$ cat src/rtl/rxsynccorr_if.sv
// Bit-stream, configuration and detection signals between the receive
// front end (master) and the sync-word correlator (slave).
interface rxsynccorr_if #(
  parameter int SYNC_W = 64,
  parameter int CNT_W  = 7
);
  logic              p_1us;
  logic              rxbit;
  logic              correWindow;
  logic [CNT_W-1:0]  regi_correthreshold;
  logic              regi_peakmode;
  logic [SYNC_W-1:0] ref_sync;
  logic [SYNC_W-1:0] syncinword;
  logic [CNT_W-1:0]  corr_score;
  logic              pscorr_trgp;
  logic [CNT_W-1:0]  peak_score;
  logic [3:0]        peak_lag;
  logic              busy;

  modport master (
    output p_1us, rxbit, correWindow, regi_correthreshold, regi_peakmode, ref_sync,
    input  syncinword, corr_score, pscorr_trgp, peak_score, peak_lag, busy
  );

  modport slave (
    input  p_1us, rxbit, correWindow, regi_correthreshold, regi_peakmode, ref_sync,
    output syncinword, corr_score, pscorr_trgp, peak_score, peak_lag, busy
  );
endinterface

$ cat src/rtl/rxsynccorr.sv
// Receive sync-word correlator: LSB-first bit window, agreement score and a
// single trigger per search window (first crossing or peak).
//   state  | meaning
//   IDLE   | window closed, waiting for correWindow
//   SEARCH | window open, waiting for a score at or above threshold
//   PEAK   | threshold crossed, tracking the maximum until it stops growing
//   DONE   | trigger issued, waiting for the window to close
module rxsynccorr #(
  parameter int SYNC_W    = 64,
  parameter int CNT_W     = 7,
  parameter int PEAK_HOLD = 1
) (
  input logic         clk_6M,
  input logic         rst,
  rxsynccorr_if.slave bus
);
  localparam int FILL_W = $clog2(SYNC_W + 1);

  typedef enum logic [1:0] {IDLE, SEARCH, PEAK, DONE} state_t;

  state_t            state_q;
  logic [SYNC_W-1:0] shift_q, shift_d;
  logic [FILL_W-1:0] fill_q, fill_d;
  logic [CNT_W-1:0]  score_q, score_d;
  logic              vld_q, vld_d;
  logic [CNT_W-1:0]  runmax_q, peak_q;
  logic [3:0]        hold_q, lag_q;
  logic              trg_q;
  logic [SYNC_W-1:0] agree;
  logic [CNT_W-1:0]  pop;
  logic              new_max;
  logic [CNT_W-1:0]  pk_cur;
  logic [3:0]        hd_cur;

  always_comb begin
    shift_d = bus.p_1us ? {bus.rxbit, shift_q[SYNC_W-1:1]} : shift_q;
    fill_d  = (bus.p_1us && fill_q != FILL_W'(SYNC_W)) ? fill_q + 1'b1 : fill_q;
    agree   = ~(shift_d ^ bus.ref_sync);
    pop     = '0;
    for (int i = 0; i < SYNC_W; i++) pop = pop + CNT_W'(agree[i]);
    score_d = bus.p_1us ? pop : score_q;
    // The strobe that completes the fill is already scored.
    vld_d   = bus.p_1us && (fill_d == FILL_W'(SYNC_W));
  end

  always_ff @(posedge clk_6M) begin
    if (rst) begin
      shift_q <= '0;
      fill_q  <= '0;
      score_q <= '0;
      vld_q   <= 1'b0;
    end else begin
      shift_q <= shift_d;
      fill_q  <= fill_d;
      score_q <= score_d;
      vld_q   <= vld_d;
    end
  end

  // Peak tracking with the current score folded in, so a closing window
  // still sees a coincident new maximum.
  always_comb begin
    new_max = vld_q && (score_q > runmax_q);
    pk_cur  = new_max ? score_q : runmax_q;
    if (new_max)                    hd_cur = 4'd0;
    else if (vld_q && hold_q != 4'hF) hd_cur = hold_q + 4'd1;
    else                            hd_cur = hold_q;
  end

  always_ff @(posedge clk_6M) begin
    if (rst) begin
      state_q  <= IDLE;
      runmax_q <= '0;
      hold_q   <= '0;
      peak_q   <= '0;
      lag_q    <= '0;
      trg_q    <= 1'b0;
    end else begin
      trg_q <= 1'b0;
      case (state_q)
        IDLE: if (bus.correWindow) state_q <= SEARCH;
        SEARCH: begin
          if (!bus.correWindow) begin
            state_q <= IDLE;
          end else if (vld_q && score_q >= bus.regi_correthreshold) begin
            if (!bus.regi_peakmode) begin
              trg_q   <= 1'b1;
              peak_q  <= score_q;
              lag_q   <= 4'd0;
              state_q <= DONE;
            end else begin
              runmax_q <= score_q;
              hold_q   <= 4'd0;
              state_q  <= PEAK;
            end
          end
        end
        PEAK: begin
          runmax_q <= pk_cur;
          hold_q   <= hd_cur;
          if (vld_q && hd_cur == 4'(PEAK_HOLD)) begin
            trg_q   <= 1'b1;
            peak_q  <= pk_cur;
            lag_q   <= 4'(PEAK_HOLD);
            state_q <= bus.correWindow ? DONE : IDLE;
          end else if (!bus.correWindow) begin
            trg_q   <= 1'b1;
            peak_q  <= pk_cur;
            lag_q   <= hd_cur;
            state_q <= IDLE;
          end
        end
        DONE: if (!bus.correWindow) state_q <= IDLE;
        default: state_q <= IDLE;
      endcase
    end
  end

  assign bus.syncinword  = shift_q;
  assign bus.corr_score  = score_q;
  assign bus.pscorr_trgp = trg_q;
  assign bus.peak_score  = peak_q;
  assign bus.peak_lag    = lag_q;
  assign bus.busy        = (state_q == SEARCH) || (state_q == PEAK);
endmodule

$ cat src/flat_wrapper.sv
// flat-port wrapper written by rule: the top's interface ports become plain ports
module rxsynccorr_flat 
#(
  parameter int SYNC_W    = 64,
  parameter int CNT_W     = 7,
  parameter int PEAK_HOLD = 1
)
  (clk_6M, rst, bus_p_1us, bus_rxbit, bus_correWindow, bus_regi_correthreshold, bus_regi_peakmode, bus_ref_sync, bus_syncinword, bus_corr_score, bus_pscorr_trgp, bus_peak_score, bus_peak_lag, bus_busy);
  rxsynccorr_if #(.SYNC_W(SYNC_W), .CNT_W(CNT_W)) bus_i ();
  input logic clk_6M;
  input logic rst;
  input wire logic [$bits(bus_i.p_1us)-1:0] bus_p_1us;
  input wire logic [$bits(bus_i.rxbit)-1:0] bus_rxbit;
  input wire logic [$bits(bus_i.correWindow)-1:0] bus_correWindow;
  input wire logic [$bits(bus_i.regi_correthreshold)-1:0] bus_regi_correthreshold;
  input wire logic [$bits(bus_i.regi_peakmode)-1:0] bus_regi_peakmode;
  input wire logic [$bits(bus_i.ref_sync)-1:0] bus_ref_sync;
  output wire logic [$bits(bus_i.syncinword)-1:0] bus_syncinword;
  output wire logic [$bits(bus_i.corr_score)-1:0] bus_corr_score;
  output wire logic [$bits(bus_i.pscorr_trgp)-1:0] bus_pscorr_trgp;
  output wire logic [$bits(bus_i.peak_score)-1:0] bus_peak_score;
  output wire logic [$bits(bus_i.peak_lag)-1:0] bus_peak_lag;
  output wire logic [$bits(bus_i.busy)-1:0] bus_busy;
  assign bus_i.p_1us = bus_p_1us;
  assign bus_i.rxbit = bus_rxbit;
  assign bus_i.correWindow = bus_correWindow;
  assign bus_i.regi_correthreshold = bus_regi_correthreshold;
  assign bus_i.regi_peakmode = bus_regi_peakmode;
  assign bus_i.ref_sync = bus_ref_sync;
  assign bus_syncinword = bus_i.syncinword;
  assign bus_corr_score = bus_i.corr_score;
  assign bus_pscorr_trgp = bus_i.pscorr_trgp;
  assign bus_peak_score = bus_i.peak_score;
  assign bus_peak_lag = bus_i.peak_lag;
  assign bus_busy = bus_i.busy;
  rxsynccorr #(.SYNC_W(SYNC_W), .CNT_W(CNT_W), .PEAK_HOLD(PEAK_HOLD)) u_core (.clk_6M(clk_6M), .rst(rst), .bus(bus_i));
endmodule
$ cat config.mk
export PLATFORM = asap7
export DESIGN_NAME = rxsynccorr_flat
export DESIGN_NICKNAME = d
export VERILOG_FILES = /design/src/rtl/rxsynccorr_if.sv /design/src/rtl/rxsynccorr.sv /design/src/flat_wrapper.sv
export SDC_FILE = /design/constraint.sdc
export NUM_CORES = 1
export LEC_CHECK = 0
export BUFFER_PORTS_ARGS = -buffer_cell BUFx2_ASAP7_75t_R
export CORE_UTILIZATION = 52
export CORNER = TC
export CTS_BUF_LIST = BUFx8_ASAP7_75t_R
export CTS_CLUSTER_DIAMETER = 30
export CTS_CLUSTER_SIZE = 24
export DETAILED_ROUTE_END_ITERATION = 6
export PLACE_DENSITY = 0.87
export SYNTH_ARGS = -nofsm -noshare
export SYNTH_HDL_FRONTEND = slang
export SYNTH_SLANG_ARGS = --single-unit
export TNS_END_PERCENT = 30
$ cat constraint.sdc
# times in ps, capacitances in fF
create_clock -name clk_6M -period 927 [get_ports clk_6M]
set_clock_uncertainty 15 [all_clocks]
set_input_delay 0 -clock clk_6M [delete_from_list [all_inputs] [get_ports clk_6M]]
set_output_delay 0 -clock clk_6M [all_outputs]
set_load 0.5 [all_outputs]
---- After elaboration in Yosys (flattened, before gate mapping) ----
Cells that the tools add are included.
word-level totals
  word-level logic and storage cells ...... 144
  output and inout bits ................... 84
  bits in registers ....................... 104
  bits of input ports ..................... 77
operators by class
  add/sub/neg operators ................... 65
  reduce and logical (&&, ||, !) cells .... 12
  mux-type cells .......................... 39
  bitwise gates (word level) .............. 2
  $lt $le $gt $ge ......................... 2
  equality and inequality tests ........... 14
operators by type and width
  kind                                           count
  adder 7 x 1 -> 7 bit                           62
  2-to-1 mux 7 bit                               10
  2-to-1 mux 64 bit                              1
  NOT 64 bit                                     1
  bitwise XOR 64 bit                             1
  2-to-1 mux 4 bit                               10
  one-hot mux 7 bit (2 select lines)             2
  one-hot mux 4 bit (2 select lines)             2
  2-to-1 mux 2 bit                               6
  != test 2 bit, second input constant           4
  one-hot mux 2 bit (4 select lines)             1
  adder 7 x 1 -> 7 bit, second input constant    1
  == test 7 bit, second input constant           1
  greater-or-equal comparator 7 bit              1
  > comparator 7 bit                             1
  != test 7 bit, second input constant           1
  logical AND 1 bit                              6
  2-to-1 mux 1 bit                               6
  != test 3 x 2 -> 1 bit, second input constant  2
  AND reduction 5 bit                            1
  adder 4 x 1 -> 4 bit, second input constant    1
  == test 2 bit, second input constant           2
  == test 4 x 1 -> 1 bit, second input constant  1
  != test 4 bit, second input constant           1
  other kinds (9)                                9

---- Logic depth before layout (Yosys ltp) ----
Gate-level depths: netlist of the first run.
  depth in word-level cells ............... 66
  depth in mapped cells ................... 28

---- Least setup slack after synthesis of the first run ----
No wires, ideal clock.
  path kind ............................... input to register
  from .................................... input port bus_p_1us
  to ...................................... register u_core.score_q[5] (netlist: u_core.bus.corr_score[5])
  setup time .............................. 17.2 ps
  stages .................................. 26
  path slack .............................. -50.6 ps
  data arrival time ....................... 945.4 ps
  cells stage by stage .................... BUFx3 > BUFx2 > BUFx2 > AND2x2 > AO21x1 > XOR2x2 > FAx1 > FAx1 > FAx1 > INVx1 > FAx1 > FAx1 > FAx1 > INVx1 > FAx1 > INVx1 > FAx1 > INVx1 > FAx1 > MAJx2 > AO21x1 > OA211x2 > OR3x1 > XNOR2x2 > AO21x1 > AND2x2
on the way
  cells in the longest elaborated chain, start to end .. 66
ends and longest elaborated chain
  item                                 line                text
  start: declaration                   flat_wrapper.sv:12  input wire logic [$bits(bus_i.p_1us)-1:0] bus_p_1us;
  2-to-1 mux 64 bit                    rxsynccorr.sv:36    shift_d = bus.p_1us ? {bus.rxbit, shift_q[SYNC_W-1:1]} : shift_q;
  bitwise XOR 64 bit                   rxsynccorr.sv:38    agree = ~(shift_d ^ bus.ref_sync);
  NOT 64 bit                           rxsynccorr.sv:38
  adder 1 x 1 -> 2 bit                 rxsynccorr.sv:40    for (int i = 0; i < SYNC_W; i++) pop = pop + CNT_W'(agree[i]);
  adder 7 x 1 -> 7 bit (62 in series)  rxsynccorr.sv:40
  end signal: assignment               rxsynccorr.sv:55    score_q <= score_d;
  end: declaration                     rxsynccorr.sv:24    logic [CNT_W-1:0] score_q, score_d;
Parallel ways exist; a longest one is shown, timed or not.
A chain may end at the register's enable or synchronous reset.

---- Worst setup path after layout of the first run ----
  from .................................... register u_core.shift_q[47] (netlist: u_core.bus.syncinword[47])
  to ...................................... register u_core.score_q[5] (netlist: u_core.bus.corr_score[5])
on the way
  cells in the longest elaborated chain, start to end .. 21
ends and longest elaborated chain
  item                                     line              text
  start: declaration                       rxsynccorr.sv:22  logic [SYNC_W-1:0] shift_q, shift_d;
  start signal: assignment                 rxsynccorr.sv:53  shift_q <= shift_d;
  2-to-1 mux 64 bit (*)                    rxsynccorr.sv:36
  bitwise XOR 64 bit (*)                   rxsynccorr.sv:38
  NOT 64 bit (*)                           rxsynccorr.sv:38
  adder 7 x 1 -> 7 bit                     rxsynccorr.sv:40
  adder 7 x 1 -> 7 bit (*) (17 in series)  rxsynccorr.sv:40
Mark *: on every way between the ends. The rest lies on a longest branch, timed or not.

==> results of run 1 <==
==> state kept, by name (all words and copies together) (netlist names) <==
register / count
u_core.runmax_q: 7
u_core.fill_q: 7
u_core.hold_q: 4
u_core.state_q: 2
u_core.vld_q: 1
u_core.bus.syncinword: 64
u_core.bus.corr_score: 7
u_core.bus.pscorr_trgp: 1
u_core.bus.peak_lag: 4
u_core.bus.peak_score: 7
==> worst reg2reg max path, stage by stage (launching register included) <==
cell and delay, ps:
DFFHQNx1 62, AND2x2 28, AO21x1 26, XOR2x2 38
FAx1 59, FAx1 59, INVx1 21, FAx1 70
FAx1 57, BUFx3 29, FAx1 64, FAx1 53
INVx1 22, FAx1 40, INVx1 17, FAx1 50
INVx1 18, FAx1 26, MAJx2 36, AO21x1 27
OA211x2 38, OR3x1 34, XNOR2x2 31, AO21x1 18
AND2x2 19
==> through the flow <==
stage / util [%] / setup WS (ps) / setup TNS, ps
floorplan: - / -14.4 / -14.4
global placement: 61.6 / -75.5 / -269
detailed placement: 61.6 / -99.2 / -410
CTS: 63.5 / -39.9 / -77.9
global route: 63.5 / -77.3 / -268
finish: 63.5 / -41.7 / -84.8
==> routing by layer <==
layer / wire, µm / up-vias / track usage, % / part of all wire, %
M4: 223 / 95 / 3.29 / 11
M7: 0 / - / 0 / 0
M6: 0 / 0 / 0 / 0
M5: 89 / 0 / 2.90 / 4.3
M3: 1010 / 453 / 19.9 / 49
M2: 749 / 3979 / 22.0 / 36
M1: - / 2903 / - / -
==> worst min path at each step <==
stage                               endpoint  slack (ps)
floorplan                  u_core.state_q[1]         -13
global placement           u_core.state_q[1]          12
detailed placement         u_core.state_q[1]          12
CTS                 u_core.bus.syncinword[6]           1
global route        u_core.bus.syncinword[4]           2
finish              u_core.bus.syncinword[6]           2
==> cell type report <==
| cell class | instances | area [µm²] |
|---|---|---|
| multi-input cells | 528 | 63.8 |
| repair buffers | 249 | 19.5 |
| well taps | 104 | 3.03 |
| clock inverters | 6 | 0.773 |
| fillers | 938 | 72.4 |
| clock buffers | 9 | 1.57 |
| inverters | 164 | 7.20 |
| flip-flops and latches | 104 | 30.3 |
==> placed cells by master (no fill, tap or decap), types with 2 or more instances in the layout <==
| master | count |
|---|---|
| AND2x2 | 81 |
| INVx2 | 3 |
| INVx6 | 2 |
| AOI211x1 | 2 |
| NOR3x1 | 7 |
| AO211x2 | 2 |
| OAI22x1 | 2 |
| OA22x2 | 2 |
| NAND2x1 | 21 |
| NAND3x1 | 2 |
| BUFx3 | 71 |
| BUFx2 | 174 |
| NOR2x1 | 74 |
| AND4x1 | 4 |
| AO31x2 | 8 |
| BUFx6f | 3 |
| AOI21x1 | 3 |
| OAI21x1 | 5 |
| OA211x2 | 12 |
| OR3x1 | 10 |
| MAJx2 | 4 |
| BUFx8 | 9 |
| AO22x1 | 9 |
| OR2x2 | 7 |
| AO21x1 | 73 |
| DFFHQNx1 | 104 |
| OA21x2 | 26 |
| XNOR2x2 | 29 |
| XOR2x2 | 63 |
| INVx1 | 163 |
| AO32x1 | 8 |
| FAx1 | 53 |
| AND3x1 | 16 |
==> cells by family after synthesis <==
family / count (synthesis) / synth area share (%)
flip-flops: 104 / 28.9
buffers and inverters: 202 / 10.2
AO/OA/AOI/OAI: 155 / 16.5
adder cells (fa/ha/maj): 57 / 10.8
XOR/XNOR: 92 / 14.1
AND/OR/NAND/NOR: 224 / 19.5
==> what timing repair did <==
item / in CTS / in global routing
pin swaps: 16 / 4
setup endpoints to repair: 6 / 6
setup buffers: 4 / 0
endpoints found under the hold margin: 29 / 0
hold buffers: 15 / 0
==> reports/qor.csv, run 1 <==
metric;value;unit
CP Launch Type;flop;
reg-to-reg endpoint;u_core.bus.corr_score[5];
H-tree depth;3;
# clock sinks;104;
Tmin final;969;ps
Worst Setup SP;u_core.bus.syncinword[47];
Final Max Tran Viols;0;
total wire length;2080;µm
Worst Path Arrival;998;ps
largest cells by area after synthesis;DFFHQNx1, FAx1, XOR2x2;
pin count of the biggest net entering global routing;43;
RSZ-0062 raised after global routing;yes;
post-synthesis sequential area ratio;28.9;%
first-pass GRT wire length;3400;µm
worst min path class;in2reg;
CP bufs+invs;5;
Design Area, Final;126;µm²
die width;16.2;µm
Fin Hold WS;1.86;ps
CTS buffer count;9;
Slew headroom;21.2;%
Starting Density;52.7;%
most used cell, CP;FAx1;
grt ovf;0;
Worst path depth;24;
count of state elements after synthesis;104;
worst slew pin tran;252;ps
1st-pass router iterations;4;
Crit path required time;957;ps
r2r startpoint;u_core.bus.syncinword[47];
Reg clk slew, reported paths;20;ps
Worst Setup EP;u_core.bus.corr_score[5];
area leader, netlist;DFFHQNx1;
crit share post-route;105;%
post-synthesis cell area;105;µm²
synthesized area per cell;0.126;µm²
max-cap violation count;0;
Port Buffers;160;
number of global-route vias before repair;7474;
Worst R2R Setup Slack;-42;ps
clock root buffer;BUFx8;
WL per Instance;1.78;µm
post-route insts no fill;1164;
CP max FO;3;
share of synthesized registers carrying an async set or reset;0;%
routed vias;7430;
GPL Wtd Cong;0.602;
Syn Inst Count;834;
Clock Path Buffers;2;
Via density;6.38;
starting DRC count in detailed routing;132;
Hold Startpoint;bus_p_1us;
count leader, synth;INVx1;
Final Hold Fails;0;
Slowest cell on crit path;FAx1;
CP top delay family;adder cells;
Die Y;16.2;µm
Row Count;52;
CP endpoint kind;flop;
num ports;161;
commonest cells in the netlist;INVx1, DFFHQNx1, AND2x2, NOR2x1, AO21x1;
share of layout cells above drive strength 1;47.4;%
synthesis-to-finish area growth;20.5;%
Net count, final;1186;
Post-Synthesis Net Count;964;
Register-to-Register Path Depth;24;
failing checks;setup timing;
run status;complete, but fails checks;
ANT cells;0;
slowest stage delay, CP;70;ps
synth unique cells;39;
dpl hpwl;1690;µm
Core Box Area;199;µm²
hold depth;5;
prevailing post-synth register cell;DFFHQNx1;
Resize count post-CTS;0;
Antenna Nets Post-Route;0;
drt drc;0;
critical-path cell list;AND2x2, AO21x1, XOR2x2, FAx1, FAx1, INVx1, FAx1, FAx1, BUFx3, FAx1, FAx1, INVx1, FAx1, INVx1, FAx1, INVx1, FAx1, MAJx2, AO21x1, OA211x2, OR3x1, XNOR2x2, AO21x1, AND2x2;
final setup vio count;4;
kind of critical path;reg2reg;
placed instance area;122;µm²
worst-skew pair later-pin latency;58;ps
full die area;262;µm²
gr usage total;9.86;%
Cells after DPL;1130;
CTS tree;done;
Yosys warning total;1;
final worst slack;-41.7;ps
share of the synthesized area in the top cell type;28.9;%
Fmax;1030;MHz
Power of run 1 is left out: the tool's default activity adds up to more than one toggle a clock period on the data nets, which glitch-free logic cannot reach.
==> inputs of run 2 (changes only) <==
CAP_MARGIN = 20   (was default)
CORE_UTILIZATION = 38   (was 52)
PLACE_DENSITY = 0.67   (was 0.87)
clock period = 1010 ps   (was 927 ps; I/O delays follow)
==> run 2 against run 1 <==
The flow now finishes without violations. Via count is 6.2% lower. Die area is 32% higher. Register-to-register slack better by 74 ps. Wire length is 0.14% lower. Cell count is 3.7% lower. Final area is 3.9% lower. First-iteration DRC count is 14% higher. Utilization is 19 points lower. Critical endpoint unchanged. Largest cell class unchanged.
==> reports/qor.csv, run 2 (synthesis gave the netlist of run 1 again) <==
metric;value;unit
run status;completed;
Worst Setup SP;u_core.bus.syncinword[7];
pin count of the biggest net entering global routing;46;
Antenna Nets Post-Route;0;
clock root buffer;BUFx8;
hold depth;5;
Final Hold Fails;0;
final setup vio count;0;
routed vias;6966;
Row Count;61;
worst min path class;in2reg;
Clock Path Buffers;2;
share of layout cells above drive strength 1;44.3;%
crit share post-route;96.8;%
r2r startpoint;u_core.bus.syncinword[7];
Port Buffers;160;
CP top delay family;adder cells;
number of global-route vias before repair;6698;
H-tree depth;3;
gr usage total;7.27;%
Starting Density;38.5;%
die width;18.6;µm
Worst Path Arrival;1008;ps
Fmax;1020;MHz
Reg clk slew, reported paths;25;ps
CP bufs+invs;4;
slowest stage delay, CP;82;ps
max-cap violation count;0;
RSZ-0062 raised after global routing;yes;
Worst path depth;23;
grt ovf;0;
total wire length;2070;µm
CTS buffer count;9;
# clock sinks;104;
CP max FO;3;
synthesis-to-finish area growth;15.8;%
Tmin final;978;ps
Register-to-Register Path Depth;23;
critical-path cell list;AND2x2, AO21x1, XOR2x2, FAx1, FAx1, FAx1, INVx1, FAx1, FAx1, FAx1, INVx1, FAx1, INVx1, FAx1, INVx1, FAx1, MAJx2, AO21x2, OA211x2, OR3x1, XNOR2x2, AO21x1, AND2x2;
max reg flops;64;
ANT cells;0;
num ports;161;
first-pass GRT wire length;3250;µm
GPL Wtd Cong;0.544;
Final Max Tran Viols;0;
full die area;346;µm²
1st-pass router iterations;4;
kind of critical path;reg2reg;
Worst Setup EP;u_core.bus.corr_score[5];
Core Box Area;272;µm²
dpl hpwl;1670;µm
leading cell type in the layout, fill and taps excluded;BUFx2;
most used cell, CP;FAx1;
Slowest cell on crit path;FAx1;
Net count, final;1124;
Worst R2R Setup Slack;32;ps
CP endpoint kind;flop;
Slew headroom;22.1;%
CTS tree;done;
Via density;6.21;
drt drc;0;
WL per Instance;1.85;µm
most frequent cells in the layout;BUFx2, INVx1, DFFHQNx1;
worst slew pin tran;249;ps
CP Launch Type;flop;
starting DRC count in detailed routing;150;
Fin Hold WS;1.22;ps
worst-skew pair later-pin latency;60;ps
Crit path required time;1040;ps
reg-to-reg endpoint;u_core.bus.corr_score[5];
Die Y;18.6;µm
run 2: how the worst min path moves through the flow:
stage                    start                         to  slack [ps]
6_report             bus_p_1us  u_core.bus.syncinword[12]           1
5_1_grt              bus_p_1us  u_core.bus.syncinword[13]           2
4_1_cts              bus_p_1us  u_core.bus.syncinword[12]           1
3_5_place_dp   bus_correWindow          u_core.state_q[1]          12
3_3_place_gp   bus_correWindow          u_core.state_q[1]          11
2_1_floorplan  bus_correWindow          u_core.state_q[1]         -13
run 2: repair_timing:
item                                   4_1_cts  5_1_grt
pin swaps                                    5       25
setup buffers                                1        6
endpoints found under the hold margin       37        0
setup endpoints to repair                    1        3
hold buffers                                13        0
gates resized for setup                      0        2
run 2: cell type report:
type | count | area [µm²]
Sequential cell | 104 | 30.3
Fill cell | 1400 | 151
Timing Repair Buffer | 187 | 14.0
Clock buffer | 9 | 1.57
Inverter | 164 | 7.22
Tap cell | 122 | 3.56
Clock inverter | 7 | 0.875
Multi-Input combinational cell | 528 | 63.8
run 2: metrics by stage:
step	instance area [µm²]	setup slack (ps)	TNS (ps)	std cells	util (%)
finish	121	32.2	0	1121	44.6
detailed placement	117	-32.4	-43.0	1085	43.1
global route	121	-17.7	-27.4	1121	44.6
global placement	117	-15.5	-15.5	1085	43.1
CTS	121	8.22	0	1115	44.4
floorplan	105	32.4	0	834	-
run 2: worst min-delay path: stages:
cell and delay [ps]:
BUFx2 13, BUFx2 26, AND2x2 23, AO21x1 18, NOR2x1 10
run 2: layer usage:
| metal | global-route usage [%] | vias to the layer above | wire length, µm |
|---|---|---|---|
| M7 | 0 | - | 0 |
| M6 | 0 | 0 | 0 |
| M5 | 1.65 | 0 | 63 |
| M4 | 2.79 | 81 | 197 |
| M3 | 14.1 | 356 | 965 |
| M2 | 17.1 | 3746 | 846 |
| M1 | - | 2783 | - |
Power of run 2 is left out for the same reason.
==> inputs of run 3 (changes only) <==
CORE_UTILIZATION = 55   (was 38)
PLACE_DENSITY = 0.88   (was 0.67)
==> run 3 against run 2 <==
Critical endpoint unchanged. First-iteration DRC count rose by 43%. Non-clock buffer count rose by 4. Utilization rose by 20 points. Count of clock-buffer cells in the layout rose by 1. Worst setup slack got worse by 1.8 ps. Final area fell by 0.46%. Hold slack improved by 0.48 ps. Sequential share of layout area rose by 0.11 points. Via count rose by 2.9%.
==> reports/qor.csv, run 3 (synthesis gave the netlist of run 1 again) <==
metric;value;unit
RSZ-0062 raised after global routing;yes;
# clock sinks;104;
slowest stage delay, CP;77;ps
most used cell, CP;FAx1;
Antenna Nets Post-Route;0;
setup TNS;0;ps
kind of critical path;in2reg;
Final Max Tran Viols;0;
final worst slack;30.4;ps
CP max FO;24;
routed vias;7171;
run status;completed;
share of layout cells above drive strength 1;44.5;%
max reg flops;64;
GR Util M4;3.78;%
crit share post-route;97.0;%
Die Y;15.8;µm
pre-CTS setup slack;-42.8;ps
die width;15.8;µm
synthesis-to-finish area growth;15.3;%
dpl hpwl;1640;µm
# fillers;905;
gr usage total;10.2;%
Reg clk slew, reported paths;20;ps
Fmax;1020;MHz
Row Count;50;
CP Launch Type;input port;
H-tree depth;3;
CP endpoint kind;flop;
worst min path class;in2reg;
num ports;161;
Starting Density;56.4;%
Crit path required time;1037;ps
Clock Path Buffers;2;
GRT Max-Usage Layer;M2;
drt drc;0;
ANT cells;0;
register area;30.3;µm²
full die area;250;µm²
Port Buffers;160;
GR Util M2;23.3;%
CTS tree;done;
Final Hold Fails;0;
WL per Instance;1.84;µm
Net count, final;1128;
Slowest cell on crit path;FAx1;
first-pass GRT wire length;3280;µm
most frequent cells in the layout;BUFx2, INVx1, DFFHQNx1;
M3 usage;20.0;%
worst-skew pair later-pin latency;57;ps
max-cap violation count;0;
worst slew pin tran;258;ps
1st-pass router iterations;4;
Multi-input gate area;63.8;µm²
Slew headroom;19.5;%
Worst Path Arrival;1007;ps
total wire length;2040;µm
CTS buffer count;9;
pin count of the biggest net entering global routing;55;
Via density;6.50;
leading cell type in the layout, fill and taps excluded;BUFx2;
grt ovf;0;
final setup vio count;0;
Core Box Area;186;µm²
starting DRC count in detailed routing;215;
clock root buffer;BUFx8;
Tmin final;980;ps
number of global-route vias before repair;6984;
GPL Wtd Cong;0.583;
## run 3: final timing paths
| path | start | endpoint | slack (ps) | cells after the start |
|---|---|---|---|---|
| hold reg to reg | u_core.bus.syncinword[1] | u_core.bus.syncinword[0] | 49 | 1 |
| setup reg to reg | u_core.bus.syncinword[33] | u_core.bus.corr_score[5] | 32 | 23 |
| hold / removal | bus_correWindow | u_core.state_q[1] | 2 | 5 |
| setup / recovery | bus_p_1us | u_core.bus.corr_score[5] | 30 | 25 |
## run 3: critical path: cells and delay by family
kind	cells	cell delay (ps)
compound gates	4	120
xor+xnor	2	62
fa+ha+maj	10	554
buf+inv	7	203
simple gates	2	53
## run 3: area by class of cell
type	instances	area share (%)
clock inverters	6	0.362
clock buffers	10	1.45
well taps	100	2.41
flip-flops and latches	104	25.1
repair buffers	191	11.9
multi-input cells	528	52.8
inverters	164	5.98
## run 3: layer usage
metal	vias to the layer above	wire length, µm	share of wire (%)
M1	2789	-	-
M2	3782	723	36
M3	508	963	47
M4	92	254	12
M5	0	94	4.6
M6	0	0	0
M7	-	0	0
## run 3: metrics by stage
step / instance area [µm²] / std cells / hold WS, ps / utilization [%]
finish: 121 / 1103 / 1.70 / 65.0
global placement: 117 / 1065 / 11.9 / 62.8
global route: 121 / 1103 / 1.84 / 65.0
CTS: 120 / 1096 / 0.440 / 64.6
detailed placement: 117 / 1065 / 12.3 / 62.8
floorplan: 105 / 834 / -13.1 / -
## run 3: what timing repair did
| action | CTS | global route |
|---|---|---|
| endpoints found under the setup margin | 1 | 3 |
| gates cloned | 0 | 0 |
| hold endpoints to repair | 27 | 0 |
| resized for setup | 0 | 2 |
| setup buffers | 2 | 7 |
| hold buffers | 13 | 0 |
| pin swaps | 6 | 19 |
Power of run 3 is left out for the same reason.
